### src/rtl/regwrite_trace_fifo_if.sv
// Trace port bundle: core writeback bus in, show-ahead trace stream out.
// The master side is the core/sink environment; the slave side is the trace FIFO.
interface regwrite_trace_fifo_if #(
    parameter int unsigned TS_W = 16
);
    logic            RegWrite;
    logic [4:0]      WriteRegister;
    logic [31:0]     WriteDataReg;
    logic [31:0]     PC;
    logic            trace_ready;
    logic            trace_valid;
    logic [31:0]     trace_pc;
    logic [4:0]      trace_reg;
    logic [31:0]     trace_data;
    logic [TS_W-1:0] trace_ts;

    modport master (
        output RegWrite, WriteRegister, WriteDataReg, PC, trace_ready,
        input  trace_valid, trace_pc, trace_reg, trace_data, trace_ts
    );

    modport slave (
        input  RegWrite, WriteRegister, WriteDataReg, PC, trace_ready,
        output trace_valid, trace_pc, trace_reg, trace_data, trace_ts
    );
endinterface

### src/rtl/regwrite_trace_fifo.sv
// Register-writeback trace FIFO: records qualifying core writebacks with a
// cycle timestamp, never stalls the core, drops and counts on overflow.
module regwrite_trace_fifo #(
    parameter int unsigned DEPTH     = 8,
    parameter bit          SKIP_ZERO = 1'b1,
    parameter int unsigned TS_W      = 16
) (
    input  logic                    Clk,
    input  logic                    reset,
    input  logic                    trace_en,
    input  logic                    ovf_clr,
    regwrite_trace_fifo_if.slave    bus,
    output logic [$clog2(DEPTH):0]  fifo_count,
    output logic                    overflow,
    output logic [7:0]              drop_count
);
    localparam int unsigned AW = $clog2(DEPTH);
    localparam int unsigned EW = 32 + 5 + 32 + TS_W;

    logic [EW-1:0]   mem [DEPTH];
    logic [AW-1:0]   wr_ptr;
    logic [AW-1:0]   rd_ptr;
    logic [AW:0]     count;
    logic [TS_W-1:0] ts;
    logic [EW-1:0]   head;
    logic            cap;
    logic            valid;
    logic            full;
    logic            pop;
    logic            push;
    logic            drop;

    always_comb begin
        cap   = trace_en & bus.RegWrite & ~(SKIP_ZERO & (bus.WriteRegister == 5'd0));
        valid = (count != '0);
        full  = (count == (AW+1)'(DEPTH));
        pop   = valid & bus.trace_ready;
        // a pop in the same edge frees the slot, so a full FIFO still accepts
        push  = cap & (~full | pop);
        drop  = cap & full & ~pop;
    end

    always_ff @(posedge Clk or negedge reset) begin
        if (!reset) begin
            wr_ptr <= '0;
            rd_ptr <= '0;
            count  <= '0;
            ts     <= '0;
        end else begin
            ts <= ts + TS_W'(1);
            if (push) wr_ptr <= wr_ptr + AW'(1);
            if (pop)  rd_ptr <= rd_ptr + AW'(1);
            case ({push, pop})
                2'b10:   count <= count + (AW+1)'(1);
                2'b01:   count <= count - (AW+1)'(1);
                default: count <= count;
            endcase
        end
    end

    always_ff @(posedge Clk or negedge reset) begin
        if (!reset) begin
            overflow   <= 1'b0;
            drop_count <= '0;
        end else if (drop) begin
            overflow   <= 1'b1;
            drop_count <= ovf_clr ? 8'd1 : ((drop_count == '1) ? '1 : drop_count + 8'd1);
        end else if (ovf_clr) begin
            overflow   <= 1'b0;
            drop_count <= '0;
        end
    end

    always_ff @(posedge Clk) begin
        if (push) mem[wr_ptr] <= {bus.PC, bus.WriteRegister, bus.WriteDataReg, ts};
    end

    // head slot is masked so the outputs read zero whenever nothing is held
    always_comb begin
        head            = mem[rd_ptr];
        bus.trace_valid = valid;
        bus.trace_pc    = valid ? head[EW-1 -: 32]        : '0;
        bus.trace_reg   = valid ? head[TS_W+36 -: 5]      : '0;
        bus.trace_data  = valid ? head[TS_W+31 -: 32]     : '0;
        bus.trace_ts    = valid ? head[TS_W-1:0]          : '0;
    end

    assign fifo_count = count;
endmodule

### src/flat_wrapper.sv
// flat-port wrapper written by rule: the top's interface ports become plain ports
module regwrite_trace_fifo_flat 
#(
    parameter int unsigned DEPTH     = 8,
    parameter bit          SKIP_ZERO = 1'b1,
    parameter int unsigned TS_W      = 16
)
  (Clk, reset, trace_en, ovf_clr, fifo_count, overflow, drop_count, bus_RegWrite, bus_WriteRegister, bus_WriteDataReg, bus_PC, bus_trace_ready, bus_trace_valid, bus_trace_pc, bus_trace_reg, bus_trace_data, bus_trace_ts);
  regwrite_trace_fifo_if #(.TS_W(TS_W)) bus_i ();
  input  logic Clk;
  input  logic reset;
  input  logic trace_en;
  input  logic ovf_clr;
  output logic [$clog2(DEPTH):0] fifo_count;
  output logic overflow;
  output logic [7:0] drop_count;
  input wire logic [$bits(bus_i.RegWrite)-1:0] bus_RegWrite;
  input wire logic [$bits(bus_i.WriteRegister)-1:0] bus_WriteRegister;
  input wire logic [$bits(bus_i.WriteDataReg)-1:0] bus_WriteDataReg;
  input wire logic [$bits(bus_i.PC)-1:0] bus_PC;
  input wire logic [$bits(bus_i.trace_ready)-1:0] bus_trace_ready;
  output wire logic [$bits(bus_i.trace_valid)-1:0] bus_trace_valid;
  output wire logic [$bits(bus_i.trace_pc)-1:0] bus_trace_pc;
  output wire logic [$bits(bus_i.trace_reg)-1:0] bus_trace_reg;
  output wire logic [$bits(bus_i.trace_data)-1:0] bus_trace_data;
  output wire logic [$bits(bus_i.trace_ts)-1:0] bus_trace_ts;
  assign bus_i.RegWrite = bus_RegWrite;
  assign bus_i.WriteRegister = bus_WriteRegister;
  assign bus_i.WriteDataReg = bus_WriteDataReg;
  assign bus_i.PC = bus_PC;
  assign bus_i.trace_ready = bus_trace_ready;
  assign bus_trace_valid = bus_i.trace_valid;
  assign bus_trace_pc = bus_i.trace_pc;
  assign bus_trace_reg = bus_i.trace_reg;
  assign bus_trace_data = bus_i.trace_data;
  assign bus_trace_ts = bus_i.trace_ts;
  regwrite_trace_fifo #(.DEPTH(DEPTH), .SKIP_ZERO(SKIP_ZERO), .TS_W(TS_W)) u_core (.Clk(Clk), .reset(reset), .trace_en(trace_en), .ovf_clr(ovf_clr), .bus(bus_i), .fifo_count(fifo_count), .overflow(overflow), .drop_count(drop_count));
endmodule
### config.mk
export PLATFORM = asap7
export DESIGN_NAME = regwrite_trace_fifo_flat
export DESIGN_NICKNAME = d
export VERILOG_FILES = /design/src/rtl/regwrite_trace_fifo_if.sv /design/src/rtl/regwrite_trace_fifo.sv /design/src/flat_wrapper.sv
export SDC_FILE = /design/constraint.sdc
export NUM_CORES = 1
export LEC_CHECK = 0
export ABC_AREA = 1
export BUFFER_PORTS_ARGS = -buffer_cell BUFx2_ASAP7_75t_R
export CORE_MARGIN = 1
export CORE_UTILIZATION = 40
export CORNER = BC
export CTS_CLUSTER_DIAMETER = 5
export CTS_CLUSTER_SIZE = 25
export DETAILED_ROUTE_END_ITERATION = 8
export GPL_ROUTABILITY_DRIVEN = 0
export MAX_ROUTING_LAYER = M5
export PLACE_DENSITY = 0.64
export SYNTH_ARGS = -nofsm -noshare
export SYNTH_HDL_FRONTEND = slang
export SYNTH_SLANG_ARGS = --single-unit
### constraint.sdc
# times in ps, capacitances in fF
create_clock -name Clk -period 238 [get_ports Clk]
set_input_delay 11.9 -clock Clk [delete_from_list [all_inputs] [get_ports Clk]]
set_output_delay 11.9 -clock Clk [all_outputs]
set_load 2 [all_outputs]
### asap7_excerpts/config.mk
# From asap7/config.mk (excerpt)
# The design's config.mk overrides what is set with ?=.
export DONT_USE_CELLS          = *x1p*_ASAP7* *xp*_ASAP7*
export DONT_USE_CELLS          += SDF* ICG*
export PLACE_DENSITY ?= 0.60
export MIN_ROUTING_LAYER       ?= M2
export MIN_CLK_ROUTING_LAYER   ?= M4
export MAX_ROUTING_LAYER       ?= M7
### asap7_excerpts/tech.lef
# From asap7/lef/asap7_tech_1x_201209.lef (excerpt)
LAYER M2
  TYPE ROUTING ;
  DIRECTION HORIZONTAL ;
  WIDTH 0.018 ;
  PITCH 0.045 0.036 ;
END M2
LAYER M3
  TYPE ROUTING ;
  DIRECTION VERTICAL ;
  PITCH 0.036 ;
  WIDTH 0.018 ;
END M3
LAYER M4
  TYPE ROUTING ;
  DIRECTION HORIZONTAL ;
  PITCH 0.048 ;
  WIDTH 0.024 ;
END M4
LAYER M5
  TYPE ROUTING ;
  DIRECTION VERTICAL ;
  PITCH 0.048 ;
  WIDTH 0.024 ;
END M5
LAYER M6
  TYPE ROUTING ;
  DIRECTION HORIZONTAL ;
  PITCH 0.064 ;
  WIDTH 0.032 ;
END M6
LAYER M7
  TYPE ROUTING ;
  DIRECTION VERTICAL ;
  PITCH 0.064 ;
  WIDTH 0.032 ;
  TYPE ROUTING ;
  DIRECTION VERTICAL ;
END M7
# From asap7/lef/asap7sc7p5t_28_R_1x_220121a.lef (excerpt)
SITE asap7sc7p5t
  CLASS CORE ;
  SIZE 0.054 BY 0.270 ;
END asap7sc7p5t
### asap7_excerpts/setRC.tcl
# From asap7/setRC.tcl (excerpt)
# kohm/um and fF/um, for estimates until the routed wires are extracted.
set_layer_rc -layer M2 -resistance 4.62311E-02 -capacitance 1.84542E-01
set_layer_rc -layer M3 -resistance 3.63251E-02 -capacitance 1.53955E-01
set_layer_rc -layer M4 -resistance 2.03083E-02 -capacitance 1.89434E-01
set_layer_rc -layer M5 -resistance 1.93005E-02 -capacitance 1.71593E-01
set_layer_rc -layer M6 -resistance 1.18619E-02 -capacitance 1.76146E-01
set_layer_rc -layer M7 -resistance 1.25311E-02 -capacitance 1.47030E-01
set_wire_rc -signal -resistance 3.23151E-02 -capacitance 1.73323E-01
set_wire_rc -clock -resistance 5.13971E-02 -capacitance 1.44549E-01
### asap7_excerpts/cells.lib
/* Excerpt of the cell library that the flow read, with its values unchanged. Cells: for some kinds
   of gate, the type with the most instances after synthesis of the first run. Some cells of the
   worst setup path after synthesis of the first run are included. Some of that path's arcs have
   their delay table, with only the index points near the path's slews and loads. Where several
   tables fit an arc's edges, the slowest sets its delay; tables that set no delay on this path are
   left out. All files have the units and conditions of the first. Other cells, attributes and
   tables are omitted. */
/* asap7/lib/NLDM/asap7sc7p5t_AO_RVT_FF_nldm_211120.lib.gz */
library (asap7sc7p5t_AO_RVT_FF_nldm_211120) {
  delay_model : table_lookup;
  capacitive_load_unit (1,ff);
  leakage_power_unit : "1pW";
  time_unit : "1ps";
  voltage_unit : "1V";
  input_threshold_pct_fall : 50;
  input_threshold_pct_rise : 50;
  nom_temperature : 0;
  nom_voltage : 0.77;
  output_threshold_pct_fall : 50;
  output_threshold_pct_rise : 50;
  slew_lower_threshold_pct_fall : 10;
  slew_lower_threshold_pct_rise : 10;
  slew_upper_threshold_pct_fall : 90;
  slew_upper_threshold_pct_rise : 90;
  operating_conditions (PVT_0P77V_0C) {
    process : 1;
    temperature : 0;
    voltage : 0.77;
  }
  cell (AO21x1_ASAP7_75t_R) {
    area : 0.08748;
    leakage_power () {
      value : 82.0151;
    }
    pin (Y) {
      direction : output;
      function : "(A1 * A2) + (B)";
    }
    pin (A1) {
      direction : input;
      capacitance : 0.620008;
      rise_capacitance : 0.620008;
      fall_capacitance : 0.611597;
    }
    pin (A2) {
      direction : input;
      capacitance : 0.634173;
      rise_capacitance : 0.634173;
      fall_capacitance : 0.634001;
    }
    pin (B) {
      direction : input;
      capacitance : 0.634463;
      rise_capacitance : 0.626818;
      fall_capacitance : 0.634463;
    }
  }
}
/* asap7/lib/NLDM/asap7sc7p5t_INVBUF_RVT_FF_nldm_220122.lib.gz */
library (asap7sc7p5t_INVBUF_RVT_FF_nldm_211120) {
  cell (INVx1_ASAP7_75t_R) {
    area : 0.04374;
    leakage_power () {
      value : 32.6162;
    }
    pin (Y) {
      direction : output;
      function : "!A";
    }
    pin (A) {
      direction : input;
      capacitance : 0.683716;
      rise_capacitance : 0.683678;
      fall_capacitance : 0.683716;
    }
  }
}
/* asap7/lib/NLDM/asap7sc7p5t_SIMPLE_RVT_FF_nldm_211120.lib.gz */
library (asap7sc7p5t_SIMPLE_RVT_FF_nldm_250407) {
  lu_table_template (delay_template_7x7) {
    variable_1 : input_net_transition;
    variable_2 : total_output_net_capacitance;
  }
  cell (AND3x1_ASAP7_75t_R) {
    area : 0.08748;
    pin (Y) {
      direction : output;
      function : "(A * B * C)";
      timing () {
        related_pin : "C";
        timing_sense : positive_unate;
        timing_type : combinational;
        cell_rise (delay_template_7x7) {
          index_1 ("10, 20, 40, 80");
          index_2 ("2.88, 5.76");
          values ( \
            "24.8589, 32.8505", \
            "26.0782, 34.0846", \
            "27.9541, 36.0842", \
            "30.7353, 38.9204" \
          );
        }
      }
    }
    pin (A) {
      direction : input;
      capacitance : 0.653322;
      rise_capacitance : 0.652422;
      fall_capacitance : 0.653322;
    }
    pin (B) {
      direction : input;
      capacitance : 0.612447;
      rise_capacitance : 0.612447;
      fall_capacitance : 0.601276;
    }
    pin (C) {
      direction : input;
      capacitance : 0.645417;
      rise_capacitance : 0.645417;
      fall_capacitance : 0.633478;
    }
  }
  cell (NAND2x1_ASAP7_75t_R) {
    area : 0.08748;
    pin (Y) {
      direction : output;
      function : "(!A) + (!B)";
      timing () {
        related_pin : "B";
        timing_sense : negative_unate;
        timing_type : combinational;
        cell_fall (delay_template_7x7) {
          index_1 ("20, 40");
          index_2 ("1.44, 2.88, 5.76");
          values ( \
            "9.95867, 13.8238, 19.9753", \
            "12.2779, 17.3905, 25.3686" \
          );
        }
      }
    }
    pin (A) {
      direction : input;
      capacitance : 1.07898;
      rise_capacitance : 1.07898;
      fall_capacitance : 1.04531;
    }
    pin (B) {
      direction : input;
      capacitance : 1.08055;
      rise_capacitance : 1.07894;
      fall_capacitance : 1.08055;
    }
  }
  cell (NOR2x1_ASAP7_75t_R) {
    area : 0.08748;
    pin (Y) {
      direction : output;
      function : "(!A * !B)";
      timing () {
        related_pin : "B";
        timing_sense : negative_unate;
        timing_type : combinational;
        cell_fall (delay_template_7x7) {
          index_1 ("40, 80, 160");
          index_2 ("2.88, 5.76");
          values ( \
            "20.0074, 28.5541", \
            "25.8586, 37.1815", \
            "33.5791, 48.4299" \
          );
        }
      }
    }
    pin (A) {
      direction : input;
      capacitance : 1.08944;
      rise_capacitance : 1.05275;
      fall_capacitance : 1.08944;
    }
    pin (B) {
      direction : input;
      capacitance : 1.10419;
      rise_capacitance : 1.10419;
      fall_capacitance : 1.10223;
    }
  }
  cell (XNOR2x2_ASAP7_75t_R) {
    area : 0.16038;
    pin (Y) {
      direction : output;
      function : "(A * B) + (!A * !B)";
      timing () {
        related_pin : "A";
        timing_sense : negative_unate;
        timing_type : combinational;
        when : "!B";
        cell_fall (delay_template_7x7) {
          index_1 ("10, 20, 40");
          index_2 ("1.44, 2.88");
          values ( \
            "25.8455, 28.4222", \
            "28.2334, 30.7988", \
            "31.4746, 34.0404" \
          );
        }
      }
    }
    pin (A) {
      direction : input;
      capacitance : 1.08224;
      rise_capacitance : 1.07583;
      fall_capacitance : 1.08224;
    }
    pin (B) {
      direction : input;
      capacitance : 1.01434;
      rise_capacitance : 1.01434;
      fall_capacitance : 0.918217;
    }
  }
}
/* asap7/lib/NLDM/asap7sc7p5t_SEQ_RVT_FF_nldm_220123.lib */
library (asap7sc7p5t_SEQ_RVT_FF_nldm_220123) {
  cell (DFFHQNx1_ASAP7_75t_R) {
    area : 0.2916;
    leakage_power () {
      value : 150.698;
    }
    pin (QN) {
      direction : output;
      function : "IQN";
    }
    pin (CLK) {
      direction : input;
      capacitance : 0.52201;
      rise_capacitance : 0.517449;
      fall_capacitance : 0.52201;
    }
    pin (D) {
      direction : input;
      capacitance : 0.62135;
      rise_capacitance : 0.62135;
      fall_capacitance : 0.619256;
    }
    ff (IQN,IQNN) {
      clocked_on : "CLK";
      next_state : "!D";
    }
  }
}
## Cells and area after synthesis of the first run, for the excerpt's cell types

Instances and area:

| library cell | count | area (µm²) |
|---|---|---|
| DFFHQNx1 | 680 | 198.288 |
| AO21x1 | 636 | 55.637 |
| INVx1 | 495 | 21.651 |
| NOR2x1 | 372 | 32.543 |
| NAND2x1 | 342 | 29.918 |
| AND3x1 | 7 | 0.612 |
| XNOR2x2 | 1 | 0.160 |
| types not in the excerpt (25) | 1082 | 131.672 |
| total | 3615 | 470.482 |

## Cell delays on the worst setup path before layout of the first run

OpenSTA, ideal clock, no wires.

| launch | value |
|---|---|
| path type | flip-flop to flip-flop |
| clock arrival at the launching flip-flop | 0.0 ps |

Arc by arc:

| library cell | pins | edges | input transition (ps) | output load (fF) | cell delay (ps) | output arrival (ps) |
|---|---|---|---|---|---|---|
| DFFASRHQNx1 | CLK->QN | rise->rise | 0.0 | 2.41 | 42.9 | 42.9 |
| AND3x1 | C->Y | rise->rise | 24.5 | 3.57 | 28.4 | 71.3 |
| NAND2x1 | B->Y | rise->fall | 25.5 | 3.55 | 16.3 | 87.7 |
| NAND2x1 | B->Y | fall->rise | 22.3 | 5.90 | 26.2 | 113.8 |
| NOR2x1 | B->Y | rise->fall | 40.0 | 3.65 | 22.3 | 136.1 |
| FAx1 | CI->CON | fall->rise | 28.9 | 1.08 | 22.3 | 158.5 |
| XNOR2x2 | A->Y | rise->fall | 32.6 | 1.08 | 29.6 | 188.1 |
| NAND2x1 | B->Y | fall->rise | 8.1 | 0.92 | 7.8 | 195.9 |
| XOR2x2 | A->Y | rise->rise | 13.1 | 0.62 | 24.3 | 220.2 |

| at the end point | value |
|---|---|
| data arrival time | 220.2 ps |
| required time | 223.3 ps |
| slack | 3.1 ps |

==> results.md, run 1 <==
Outcome:
- The flow ran to the end, but the final reports show violations.
- The final reports fail on negative setup slack.

Timing:
- The transition time of the tightest slew-check pin is ~110 ps.
- Static timing analysis puts the maximum clock frequency at about 3200 MHz.
- Setup violations remaining at the end of the flow were counted as roughly 150.
- In this run the tightest slew margin relative to its limit is 0.654.
- The total count of max-transition violations in the final report is 0.
- Setup repair after global routing could not meet its margin everywhere.
- The number of endpoints with negative hold slack in the final report is 0.
- The minimum period implied by the final worst setup slack is around 310 ps.
- The post-route clock period utilization is 1.31.
- The clock skew after layout is 10.5 ps.
- Once routing completed, OpenROAD measured the worst setup slack at -73.5 ps.

Critical path:
- The category of the critical setup timing path is reg2out.
- The type of element capturing the critical path is a primary output.
- The startpoint identified for the worst register-to-register timing path is u_core.fifo_count[2]$_DFFE_PN0P_.
- The endpoint of the worst-slack reg-to-reg timing path is u_core.mem[3][9]$_DFFE_PP_.
- At the worst endpoint, the required time is 226 ps.
- Setup slack on the worst reg-to-reg path comes out at -10 ps.
- Data on the critical path arrives at its endpoint at 300 ps.
- The worst register-to-register path has a depth of 12.
- In this run the worst path has a maximum fanout of 20.
- STA classifies the critical path startpoint as a flip-flop.

Drt:
- The DRC violation total after the first TritonRoute iteration is approximately 810.
- The routed design has 12,100 um of wire.
- The routed wirelength normalized by instance count is approximately 2.5 um.
- In this run the remaining antenna-violating nets after routing total 0.
- Detailed routing inserted a total of about 35,000 vias.
- The ratio of routed vias to standard cells is ~7.2.
- For this run, design rule violations remaining after detail routing come to 0.
- The first detailed-routing pass ran for 4 iterations.

Floorplanning:
- The die is between 30 and 40 um wide.
- For this configuration, the core starts out at a cell density of 0.404.
- The floorplan step defined a core boundary enclosing around 0.0012 mm^2.
- During I/O placement, the number of pins put on the boundary was between 150 and 200.
- The overall die area is approximately 0.0013 mm^2.
- The die is between 30 and 40 um tall.
- The number of rows created at floorplan is 126.

Logic synthesis:
- The synthesized-area fraction occupied by ao, oa, aoi and oai cells came to 0.308.
- After synthesis the cells add up to 470 um^2.
- By area, the combinational part of the netlist is dominated by compound AO/OA/AOI/OAI gates.
- The most used flip-flop cell after synthesis is DFFHQNx1.
- The flip-flop and latch count after synthesis is 715.
- The synthesized instance count is roughly 3,600.
- The per-instance average area after synthesis is 0.130 um^2.
- The fraction of registers with async set/reset is 0.0490.
- For this run, the register share of the synthesized area comes to 0.450.
- Of the total synthesized cell area, the portion taken by XOR and XNOR cells is 0.00818.
- Of the total synthesized cell area, the portion taken by full adders, half adders and majority gates is 0.000434.
- The yosys synthesis warning count is 1.
- The count of unique library cells instantiated by Yosys is 32.
- The fraction of the mapped netlist area in simple logic gates is 0.143.

Placed design:
- Once detailed placement completed, the half-perimeter wirelength came to about 7000 um.
- After detailed placement, the design holds a cell count of 4,091.
- During placement, the flow inserted port buffers numbering 173.
- After detailed placement, the total cell area comes to approximately 500 um^2.

Finish:
- The repair_antennas step left the layout with diodes totalling 0.
- The layout has ~5,700 filler cells.
- The final net count is ~4,500.
- The finished cells cover 610 um^2.
- The count of cells in the finished layout, fillers not included, comes to between 4,000 and 5,000.
- In the final layout, the share of cells above drive strength 1 is 0.358.
- From synthesis to final layout, the design area changed by 29.8%.

Clock tree:
- Clock latency on the worst-skew pair, taken at its later pin, is between 80 and 90 ps.
- The number of buffers between clock root and the deepest sink is 3.
- The clock drives 715 sinks.
- TritonCTS built the clock tree.
- The maximum level of the CTS H-tree is 3.
- The tree is rooted in a BUFx8.
- The clock edge transition at the registers on the reported setup and hold paths is 9 ps.
- Counting the buffers created by CTS gives between 100 and 150.

Global routing:
- Entering global routing, the biggest net connects 41 pins.
- The first global-routing pass estimated ~17,000 um of wire.
- Across every metal layer, demand over resource in global routing totals 0.137.
- The total congestion overflow after global routing is 0.
- The via count of the first global-routing pass is 31,142.

Power:
- The power density over the cells is between 40,000 and 50,000 mW/mm^2.
- In this run the static leakage power is around 390 nW.
- VDD sags by at most around 15 mV.

Min path:
- The worst hold path passes through 7 cells.
- The startpoint identified for the worst hold timing path is bus_WriteDataReg[13].
- The path class of the tightest hold or removal check is in2reg.
- The worst hold path endpoint is u_core.mem[5][29]$_DFFE_PP_.

Flow run:
- Across the run, the number of max-cap violations was 0.
==> critical path, stage by stage (launching register included) <==
cell	delay (ps)
DFFASRHQNx1	41
BUFx6f	17
BUFx6f	13
BUFx3	14
BUFx12f	13
AO21x1	25
AO21x1	15
OA211x2	27
AOI211x1	12
BUFx3	16
==> repair_timing <==
| action | CTS | global route |
|---|---|---|
| gates cloned | 26 | 33 |
| setup buffers | 23 | 30 |
| resized for setup | 189 | 190 |
| hold endpoints to repair | 605 | 0 |
| pin swaps | 72 | 42 |
| hold buffers | 422 | 0 |
| endpoints found under the setup margin | 100 | 434 |
==> per-stage QoR <==
stage	worst slack [ps]	power (W)	hold WS [ps]	utilization	setup TNS [ps]
after floorplan	3.14	0.0181	-5.00	-	0
after global placement	-2.87	0.0204	21.0	0.430	-3.71
after detailed placement	-1.70	0.0204	21.0	0.430	-1.86
after CTS	-76.2	0.0296	0.0590	0.511	-6063
after global routing	-86.7	0.0307	2.16	0.524	-7328
final	-73.5	0.0299	8.28	0.524	-5540
==> worst max path at each step <==
stage	to	depth (start not counted)	startpoint	slack (ps)
5_1_grt	bus_trace_data[19]	9	u_core.rd_ptr[0]$_DFFE_PN0P_	-87
6_report	bus_trace_data[19]	9	u_core.rd_ptr[0]$_DFFE_PN0P_	-73
2_1_floorplan	u_core.fifo_count[2]$_DFFE_PN0P_	8	u_core.fifo_count[2]$_DFFE_PN0P_	3
3_5_place_dp	bus_trace_ts[10]	8	u_core.fifo_count[2]$_DFFE_PN0P_	-2
3_3_place_gp	bus_trace_ts[10]	8	u_core.fifo_count[0]$_DFFE_PN0P_	-3
4_1_cts	bus_trace_pc[8]	8	u_core.rd_ptr[0]$_DFFE_PN0P_	-76
==> cell usage in the layout (no fill, tap or decap), types with 89 or more instances in the layout <==
| master | n |
|---|---|
| BUFx16f | 106 |
| DFFHQNx1 | 680 |
| OA21x2 | 358 |
| NAND2x1 | 313 |
| AO21x1 | 636 |
| OAI21x1 | 89 |
| BUFx3 | 176 |
| BUFx6f | 118 |
| NOR2x1 | 364 |
| AO221x1 | 105 |
| BUFx2 | 535 |
| INVx1 | 488 |
==> cells in the mapped netlist (11+ instances only) <==
master,instances,share of area
AO221x1,105,0.033
OAI21x1,89,0.022
NAND2x1,342,0.064
AOI221x1,72,0.031
BUFx2,249,0.039
NAND2x2,11,0.0034
OA21x2,358,0.078
AO21x1,636,0.12
DFFHQNx1,680,0.42
INVx1,495,0.046
OA211x2,29,0.0072
NOR2x1,372,0.069
AOI21x1,29,0.0072
AOI211x1,29,0.011
BUFx3,18,0.0033
DFFASRHQNx1,35,0.028
XOR2x2,23,0.0078
==> layout make-up <==
class / instances / area [um^2] / share of cell area
Tie cell: 35 / 1.53 / 0.00251
Inverter: 499 / 22.2 / 0.0363
Timing Repair Buffer: 930 / 96.7 / 0.158
Clock buffer: 174 / 46.1 / 0.0756
Multi-Input combinational cell: 2126 / 219 / 0.359
Clock inverter: 29 / 4.29 / 0.00702
Tap cell: 316 / 9.21 / 0.0151
Sequential cell: 715 / 212 / 0.347
==> layer usage <==
layer	routed length, um	track usage
M3	5720	0.211
M5	344	0.0219
M4	1070	0.0215
M7	0	-
M2	4940	0.259
M6	0	-
==> registers in the layout, indices dropped and copies added, names as in the netlist <==
signal,count
u_core.fifo_count,4
u_core.wr_ptr,3
u_core.ts,16
u_core.drop_count,8
u_core.rd_ptr,3
u_core.mem,680
u_core.overflow,1
==> kinds of logic (layout without fill, tap and decap cells) <==
kind of cell               Yosys count  in the layout
and+or+nand+nor                    749            749
buffers and inverters              773           1632
AOI/OAI and AO/OA                 1352           1352
other                                1             35
xor gates and xnor gates            24             24
DFF                                715            715
adders and majority gates            1              1
==> report_power, final <==
group / leakage (nW) / total [W] / switching [W] / internal [W]
Combinational: 238 / 0.0123 / 0.00570 / 0.00660
Sequential: 106 / 0.00958 / 0.00119 / 0.00839
Clock: 48.0 / 0.00800 / 0.00248 / 0.00552
Total: 392 / 0.0299 / 0.00937 / 0.0205
Note: power is estimated with default switching activity, not from simulation.
==> inputs of run 2 (changes only) <==
Clock period 238 ps to 260 ps, I/O delays scaled along.
==> results.md, run 2 (synthesis gave the netlist of run 1 again) <==
Floorplanning:
- The core region area came to 0.00116 mm^2 (unchanged).
- The number of rows created at floorplan was 126 (unchanged).
- The overall die area is 0.00132 mm^2 (unchanged).
- The die span in x is 36.3 um (unchanged).
- The floorplan die height is 36.3 um (unchanged).
- The count of pins on the block boundary came to 174 (unchanged).
- The initial cell density of the core was 0.404 (unchanged).

Critical path:
- On the critical path, the stage with the largest delay is an instance of DFFASRHQNx1.
- The most numerous cell type found on the critical path is AO21x1.
- STA classifies the critical path endpoint as a primary output.
- The worst stage delay on the critical path is 45 ps (+3 ps).
- The endpoint arrival time on the critical path was 299 ps (about the same).
- The worst setup path is launched from a flip-flop.
- The signal on the critical path passes through BUFx6f > INVx8 > BUFx12f > AO21x1 > AO21x1 > OA211x2 > AOI211x1 > BUFx3.
- The category of the critical setup timing path is reg2out.
- The required arrival time at the worst endpoint was 247 ps (+21 ps).
- The critical-path maximum fanout is 34 (+70%).

Global routing:
- The total global-route track usage is 0.132 (-0.00530).
- The total congestion overflow after global routing is 0 (unchanged).
- The first-pass GRT wire length was 16,900 um (-3.0%).
- The via count of the first global-routing pass is 30,936 (-0.66%).
- The maximum number of pins on one net before global-route repair is 71 (+73%).

Power:
- The leakage power is 360 nW (-8.3%).
- The power density over the cells is 46,100 mW/mm^2 (-5.8%).
- The worst IR drop on VDD was 14.2 mV (-5.9%).
- The total power draw is 0.0273 W (-8.5%).
- The share of total power in the clock network came to 0.272 (+0.004).
- The sequential share of power was 0.321 (about the same).
- The power dissipated by switching net loads came to 0.00852 W (-9.1%).
- The internal power is 0.0188 W (-8.3%).
- The proportion of power drawn by combinational gates is 0.407 (-0.005).
- The switching share of power was 0.312 (-0.00184).

Timing:
- The smallest clock period supported by the final layout is computed as between 300 and 400 ps.
- The number of endpoints with negative hold slack in the final report was 0 (unchanged).
- The post-route clock period utilization is 1.20.
- The total count of max-transition violations in the final report is 0 (unchanged).
- Setup repair after global routing could not meet its margin everywhere.
- The maximum achievable frequency is roughly 3200 MHz.
- The transition time of the tightest slew-check pin came to 244 ps (+133 ps).
- The clock skew after layout is 9.96 ps (-0.535 ps).
- The final number of setup-violating endpoints came to 113 (-24%).
- The post-layout worst setup margin is -52.1 ps (+21.3 ps).
- The tightest slew margin relative to the limit is 0.239 (-0.415).

Drt:
- The detailed-routed wire length on M3 is 5460 um (-4.5%).
- The DRC violation count after routing came to 0 (unchanged).
- The routed wirelength normalized by instance count is 2.42 um (-3.2%).
- The post-detailed-routing wire length is 11,500 um (-4.7%).
- The M4 wire length is 989 um (-7.6%).
- The DRC violation total after the first TritonRoute iteration was 785 (-3.3%).
- The uppermost layer routed is M5.
- The wire length on M2 is 4770 um (-3.4%).
- The ratio of routed vias to standard cells came to 7.27 (+0.24%).
- The post-detailed-route count of antenna-violating nets is 0 (unchanged).
- The total via count in the routed design is 34,498 (-1.3%).
- The number of search-and-repair iterations in the first detailed-routing pass is 4 (unchanged).

Finish:
- The antenna cell count is 0 (unchanged).
- The layout-stage area growth over the synthesis result is 26.0%.
- The non-filler instance count after layout is 4,748 (-1.6%).
- The flip-flop count of the largest register, all copies and words added is 680 (unchanged).
- The largest registers in the layout are u_core.mem x680, u_core.ts x16, u_core.drop_count x8.
- The final net count came to 4,417 (-1.7%).
- The top cell types in the final layout, fill and taps aside, are 680 x DFFHQNx1, 636 x AO21x1, 557 x BUFx2.
- The largest register by flop count is u_core.mem.
- The share of final-layout standard cells stronger than drive strength 1 is 0.339 (-0.0191).
- The library cell used most frequently in the layout, excluding fill and tap cells, is DFFHQNx1.

Clock tree:
- The number of buffers between clock root and the deepest sink is 3 (unchanged).
- The maximum level of the CTS H-tree is 3 (unchanged).
- The clock latency reported for the late side of the worst-skew pair is 86 ps (about the same).
- The tree is rooted in a BUFx8.
- The TritonCTS buffer count was 111 (+0.91%).
- The clock sink count is 715 (unchanged).
- The clock edge transition at the registers on the reported setup and hold paths is 9 ps (about the same).
- The TritonCTS clock tree is built.

Placed design:
- The number of placed instances, taps included was 4,040 (-1.2%).
- The detailed placer's ending HPWL is 6850 um (-2.6%).
- The count of buffers from port buffering is 173 (unchanged).

Flow run:
- The reported max-cap violation count is 0 (unchanged).

Min path:
- The worst min-delay path category is in2reg.

Outcome:
- The checks that failed: negative setup slack.
- The flow ran to the end, but the final reports show violations.
==> run 2: cell count changes in the layout (fill, tap and decap cells not counted), moves of 5 or more <==
| cell | delta |
|---|---|
| BUFx6f | -24 |
| NOR2x2 | -6 |
| NAND2x2 | -29 |
| INVx5 | +5 |
| NAND2x1 | +29 |
| BUFx3 | -11 |
| NOR2x1 | +6 |
| BUFx2 | +22 |
| BUFx12f | -45 |
| BUFx4f | -26 |
==> run 2: power groups by stage <==
stage	Clock, W	Combinational, W	Sequential, W
after floorplan	0	0.00779	0.00875
after detailed placement	0	0.00965	0.00888
after global placement	0	0.00961	0.00888
after CTS	0.00746	0.0106	0.00876
after global routing	0.00764	0.0116	0.00885
final	0.00742	0.0111	0.00877
==> run 2: metrics by stage <==
stage,area [um^2],hold slack (ps),worst slack [ps],TNS (ps),utilization
after floorplan,472,-3.90,25.1,0,-
after global placement,495,21.8,-0.520,-0.669,0.425
after detailed placement,495,22.1,-7.83,-79.4,0.425
after CTS,586,0.00364,-53.9,-4020,0.503
after global routing,593,1.25,-61.9,-5250,0.509
final,593,7.71,-52.1,-4197,0.509
==> run 2: final cells by class <==
| class | instances | area (um^2) |
|---|---|---|
| clock buffer | 173 | 47.0 |
| clock inverter | 31 | 4.05 |
| fill | 5748 | 572 |
| inverter | 499 | 22.2 |
| multi-input combinational | 2126 | 217 |
| sequential | 715 | 212 |
| tap | 316 | 9.21 |
| tie | 35 | 1.53 |
| timing repair buffer | 853 | 80.3 |
==> run 2: path summary, 6_finish.rpt <==
check | from | end | slack (ps) | cells past startpoint
worst max-delay path | u_core.rd_ptr[1]$_DFFE_PN0P_ | bus_trace_data[20] | -52 | 8
worst min-delay path | bus_PC[16] | u_core.mem[0][69]$_DFFE_PP_ | 8 | 7
worst max register to register | u_core.fifo_count[3]$_DFFE_PN0P_ | u_core.mem[4][58]$_DFFE_PP_ | -46 | 8
worst min register to register | u_core.mem[3][70]$_DFFE_PP_ | u_core.mem[3][70]$_DFFE_PP_ | 35 | 1
max in group asynchronous | reset | u_core.ts[10]$_DFF_PN0_ | 220 | 6
min in group asynchronous | reset | u_core.overflow$_DFFE_PN0P_ | 8 | 6
==> run 2: what timing repair did <==
item / in CTS / in global routing
setup buffers: 23 / 20
cloned: 10 / 16
pin swaps: 33 / 54
gates resized for setup: 118 / 106
hold endpoints to repair: 606 / 0
setup endpoints to repair: 86 / 90
hold buffers: 440 / 0
==> run 2: worst max-delay path, delay by kind of cell (launching register included) <==
| family | cells | cell delay [ps] |
|---|---|---|
| AOI/OAI and AO/OA | 4 | 79 |
| buffers and inverters | 4 | 68 |
| DFF | 1 | 45 |
==> run 2: per-layer routing <==
layer,vias to the layer above,track usage
M1,13357,-
M2,19181,0.248
M6,0,-
M5,0,0.0200
M7,-,-
M3,1694,0.202
M4,266,0.0230
==> inputs of run 3 (changes only) <==
Settings changed: PLACE_DENSITY 0.64 to 0.62.
Clock period 260 ps to 340 ps, I/O delays scaled along.
==> results.md, run 3 (synthesis gave the netlist of run 1 again) <==
Outcome:
- The run finished with clean final reports.

Finish:
- The multi-input gate area in the final layout was 217 um^2 (about the same).
- The antenna cell count is 0 (unchanged).
- The final net count is 4,288 (-2.9%).
- In the layout the commonest cells are 680 x DFFHQNx1, 636 x AO21x1, 619 x BUFx2.
- The library cell used most frequently in the layout, excluding fill and tap cells, is DFFHQNx1.
- The largest register by flop count is u_core.mem.
- The layout-stage area growth over the synthesis result is 21.4%.
- The number of fillers in the final layout came to 5,869 (+2.1%).
- In the final layout, the registers with the most flip-flops are u_core.mem x680, u_core.ts x16, u_core.drop_count x8.
- The flip-flop count of the largest register, all copies and words added is 680 (unchanged).
- The sequential standard cell area came to 212 um^2 (unchanged).
- The post-route cell area is 571 um^2 (-3.7%).
- The share of final-layout standard cells stronger than drive strength 1 is 0.320 (-0.0195).

Placed design:
- The instance area after placement is 485 um^2 (-2.0%).
- The count of buffers from port buffering is 173 (unchanged).
- The detailed placer's ending HPWL is 6350 um (-7.2%).

Clock tree:
- The maximum level of the CTS H-tree came to 3 (unchanged).
- The TritonCTS buffer count is 112 (+0.90%).
- The TritonCTS clock tree is built.
- The clock sink count is 715 (unchanged).
- The root buffer cell chosen for the clock tree is BUFx8.
- The clock latency reported for the late side of the worst-skew pair came to 85 ps (about the same).
- The number of buffers between clock root and the deepest sink is 3 (unchanged).
- The clock edge transition at the registers on the reported setup and hold paths came to 11 ps (+2 ps).

Power:
- The sequential share of power is 0.337 (+0.016).
- The proportion of power drawn by combinational gates is 0.377 (-0.030).
- The leakage power came to 332 nW (-7.8%).
- The worst IR drop on VDD is 10.2 mV (-28%).
- The switching share of power is 0.318 (+0.00598).
- The share of total power in the clock network is 0.285 (+0.013).
- The internal power is 0.0136 W (-28%).
- The power dissipated by switching net loads came to 0.00631 W (-26%).
- The power density over the cells is 34,800 mW/mm^2 (-25%).

Timing:
- Setup repair after global routing could not meet its margin everywhere.
- The final number of setup-violating endpoints is 0 (-100%).
- The tightest slew margin relative to the limit is 0.564 (+0.326).
- The accumulated negative setup slack was 0 ps (+4197 ps).
- The worst path needs 335 ps of the cycle, external delays included.
- The clock skew after layout came to 9.65 ps (-0.307 ps).
- The total count of max-transition violations in the final report is 0 (unchanged).
- The maximum achievable frequency is roughly 3000 MHz.
- In the finished design, the share of the clock period the worst path needs comes to 0.984.
- The transition time of the tightest slew-check pin was 139 ps (-104 ps).
- The number of endpoints with negative hold slack in the final report came to 0 (unchanged).

Min path:
- The worst min-delay path category is in2reg.

Floorplanning:
- The count of pins on the block boundary was 174 (unchanged).
- The initial cell density of the core is 0.404 (unchanged).
- The core region area was 0.00116 mm^2 (unchanged).
- The floorplan die height is 36.3 um (unchanged).
- The overall die area is 0.00132 mm^2 (unchanged).
- The number of rows created at floorplan came to 126 (unchanged).
- The die span in x was 36.3 um (unchanged).

Global routing:
- The first-pass GRT wire length is 16,200 um (-4.0%).
- The via count of the first global-routing pass is 30,278 (-2.1%).
- The total global-route track usage is 0.125 (-0.00650).
- The total congestion overflow after global routing is 0 (unchanged).
- The maximum number of pins on one net before global-route repair came to 92 (+30%).

Critical path:
- The cell family contributing the most delay on the critical path is compound AO/OA/AOI/OAI gates.
- The critical path goes through BUFx6f > BUFx10 > AO21x1 > AO21x1 > OA211x2 > AOI211x1 > BUFx3.
- The worst setup path is launched from a flip-flop.
- The required arrival time at the worst endpoint was 323 ps (+76 ps).
- STA classifies the critical path endpoint as a primary output.
- The worst stage delay on the critical path is 41 ps (-3 ps).
- The critical-path maximum fanout came to 91 (+170%).
- The setup slack on the worst flop-to-flop path came to 36 ps (+82 ps).
- The sum of buffers and inverters on the critical path is 3 (-1).
- The category of the critical setup timing path is reg2out.
- The largest individual stage delay along the critical path comes from the cell DFFASRHQNx1.
- The endpoint arrival time on the critical path came to 318 ps (+18 ps).
- In this design, the critical path's most frequently occurring cell is AO21x1.

Drt:
- The detailed-routed wire length on M3 is 5040 um (-7.8%).
- The number of search-and-repair iterations in the first detailed-routing pass is 6 (+2).
- The ratio of routed vias to standard cells came to 7.14 (-1.8%).
- The post-detailed-routing wire length was 10,600 um (-7.9%).
- The highest metal layer carrying signal wires in the routed design is M5.
- The post-detailed-route count of antenna-violating nets is 0 (unchanged).
- The routed wirelength normalized by instance count was 2.29 um (-5.4%).
- The M4 wire length came to 755 um (-24%).
- The DRC violation count after routing is 0 (unchanged).
- The wire length on M2 came to 4520 um (-5.3%).
- The DRC violation total after the first TritonRoute iteration was 607 (-23%).
- The total via count in the routed design is 33,006 (-4.3%).

Flow run:
- The reported max-cap violation count is 0 (unchanged).
[run 3: changes by cell type in the layout (fill, tap and decap cells not counted), moves of 6 or more]
| cell | change |
|---|---|
| BUFx6f | -57 |
| BUFx4f | -9 |
| BUFx4 | -6 |
| BUFx12 | -7 |
| BUFx2 | +62 |
| BUFx3 | -98 |
| CKINVDCx5p33 | +6 |
| INVx3 | +6 |
| BUFx12f | -29 |
[run 3: worst reg2reg max path, stage delays in order, from the launching register on]
cell,delay [ps]
DFFASRHQNx1,47
AND3x1,33
NAND3x1,20
NAND2x2,24
INVx3,20
NAND2x2,16
NOR2x2,35
BUFx3,45
NAND2x2,16
BUFx2,15
OAI21x1,7
BUFx2,15
[run 3: area by class of cell]
| class | instances | share of cell area |
|---|---|---|
| well taps | 316 | 0.0161 |
| flip-flops and latches | 715 | 0.371 |
| tie cells | 35 | 0.00268 |
| inverters | 499 | 0.0386 |
| multi-input cells | 2126 | 0.379 |
| repair buffers | 723 | 0.101 |
| clock buffers | 156 | 0.0784 |
| clock inverters | 54 | 0.0136 |
[run 3: per-stage QoR]
step                setup WS (ps)   util  hold slack [ps]  cells  power [W]
finish                       5.39  0.490             10.4   4624     0.0199
global route              -0.0740  0.490             3.93   4624     0.0205
CTS                         0.552  0.490            0.789   4624     0.0199
detailed placement           44.8  0.417             25.7   3972     0.0140
global placement             47.0  0.417             25.6   3972     0.0140
floorplan                     105      -           0.0965   3649     0.0127
[run 3: power groups by stage]
stage	Sequential, W	Clock [W]	Combinational [W]
after floorplan	0.00669	0	0.00596
after global placement	0.00679	0	0.00716
after detailed placement	0.00679	0	0.00718
after CTS	0.00670	0.00571	0.00751
after global routing	0.00677	0.00584	0.00789
final	0.00670	0.00567	0.00750
[run 3: repair_timing]
action,CTS,global route
endpoints found under the setup margin,79,43
pin swaps,0,11
setup buffers,3,0
hold buffers,439,0
gates resized for setup,7,20
endpoints found under the hold margin,605,0
[run 3: worst paths after layout]
kind                                                       start  depth (start not counted)                           to
worst max-delay path                u_core.rd_ptr[0]$_DFFE_PN0P_                          7             bus_trace_reg[2]
worst min-delay path                        bus_WriteDataReg[14]                          8  u_core.mem[3][30]$_DFFE_PP_
worst max register to register  u_core.fifo_count[2]$_DFFE_PN0P_                         11  u_core.mem[3][83]$_DFFE_PP_
worst min register to register       u_core.mem[3][61]$_DFFE_PP_                          1  u_core.mem[3][61]$_DFFE_PP_
max in group asynchronous                                  reset                          6      u_core.ts[15]$_DFF_PN0_
min in group asynchronous                                  reset                          6       u_core.ts[3]$_DFF_PN0_
[run 3: per-layer routing]
layer  up-vias  track usage
M1       13105            -
M2       18330        0.232
M3        1291        0.193
M4         280       0.0232
M5           0       0.0196
M6           0            -
M7           -            -
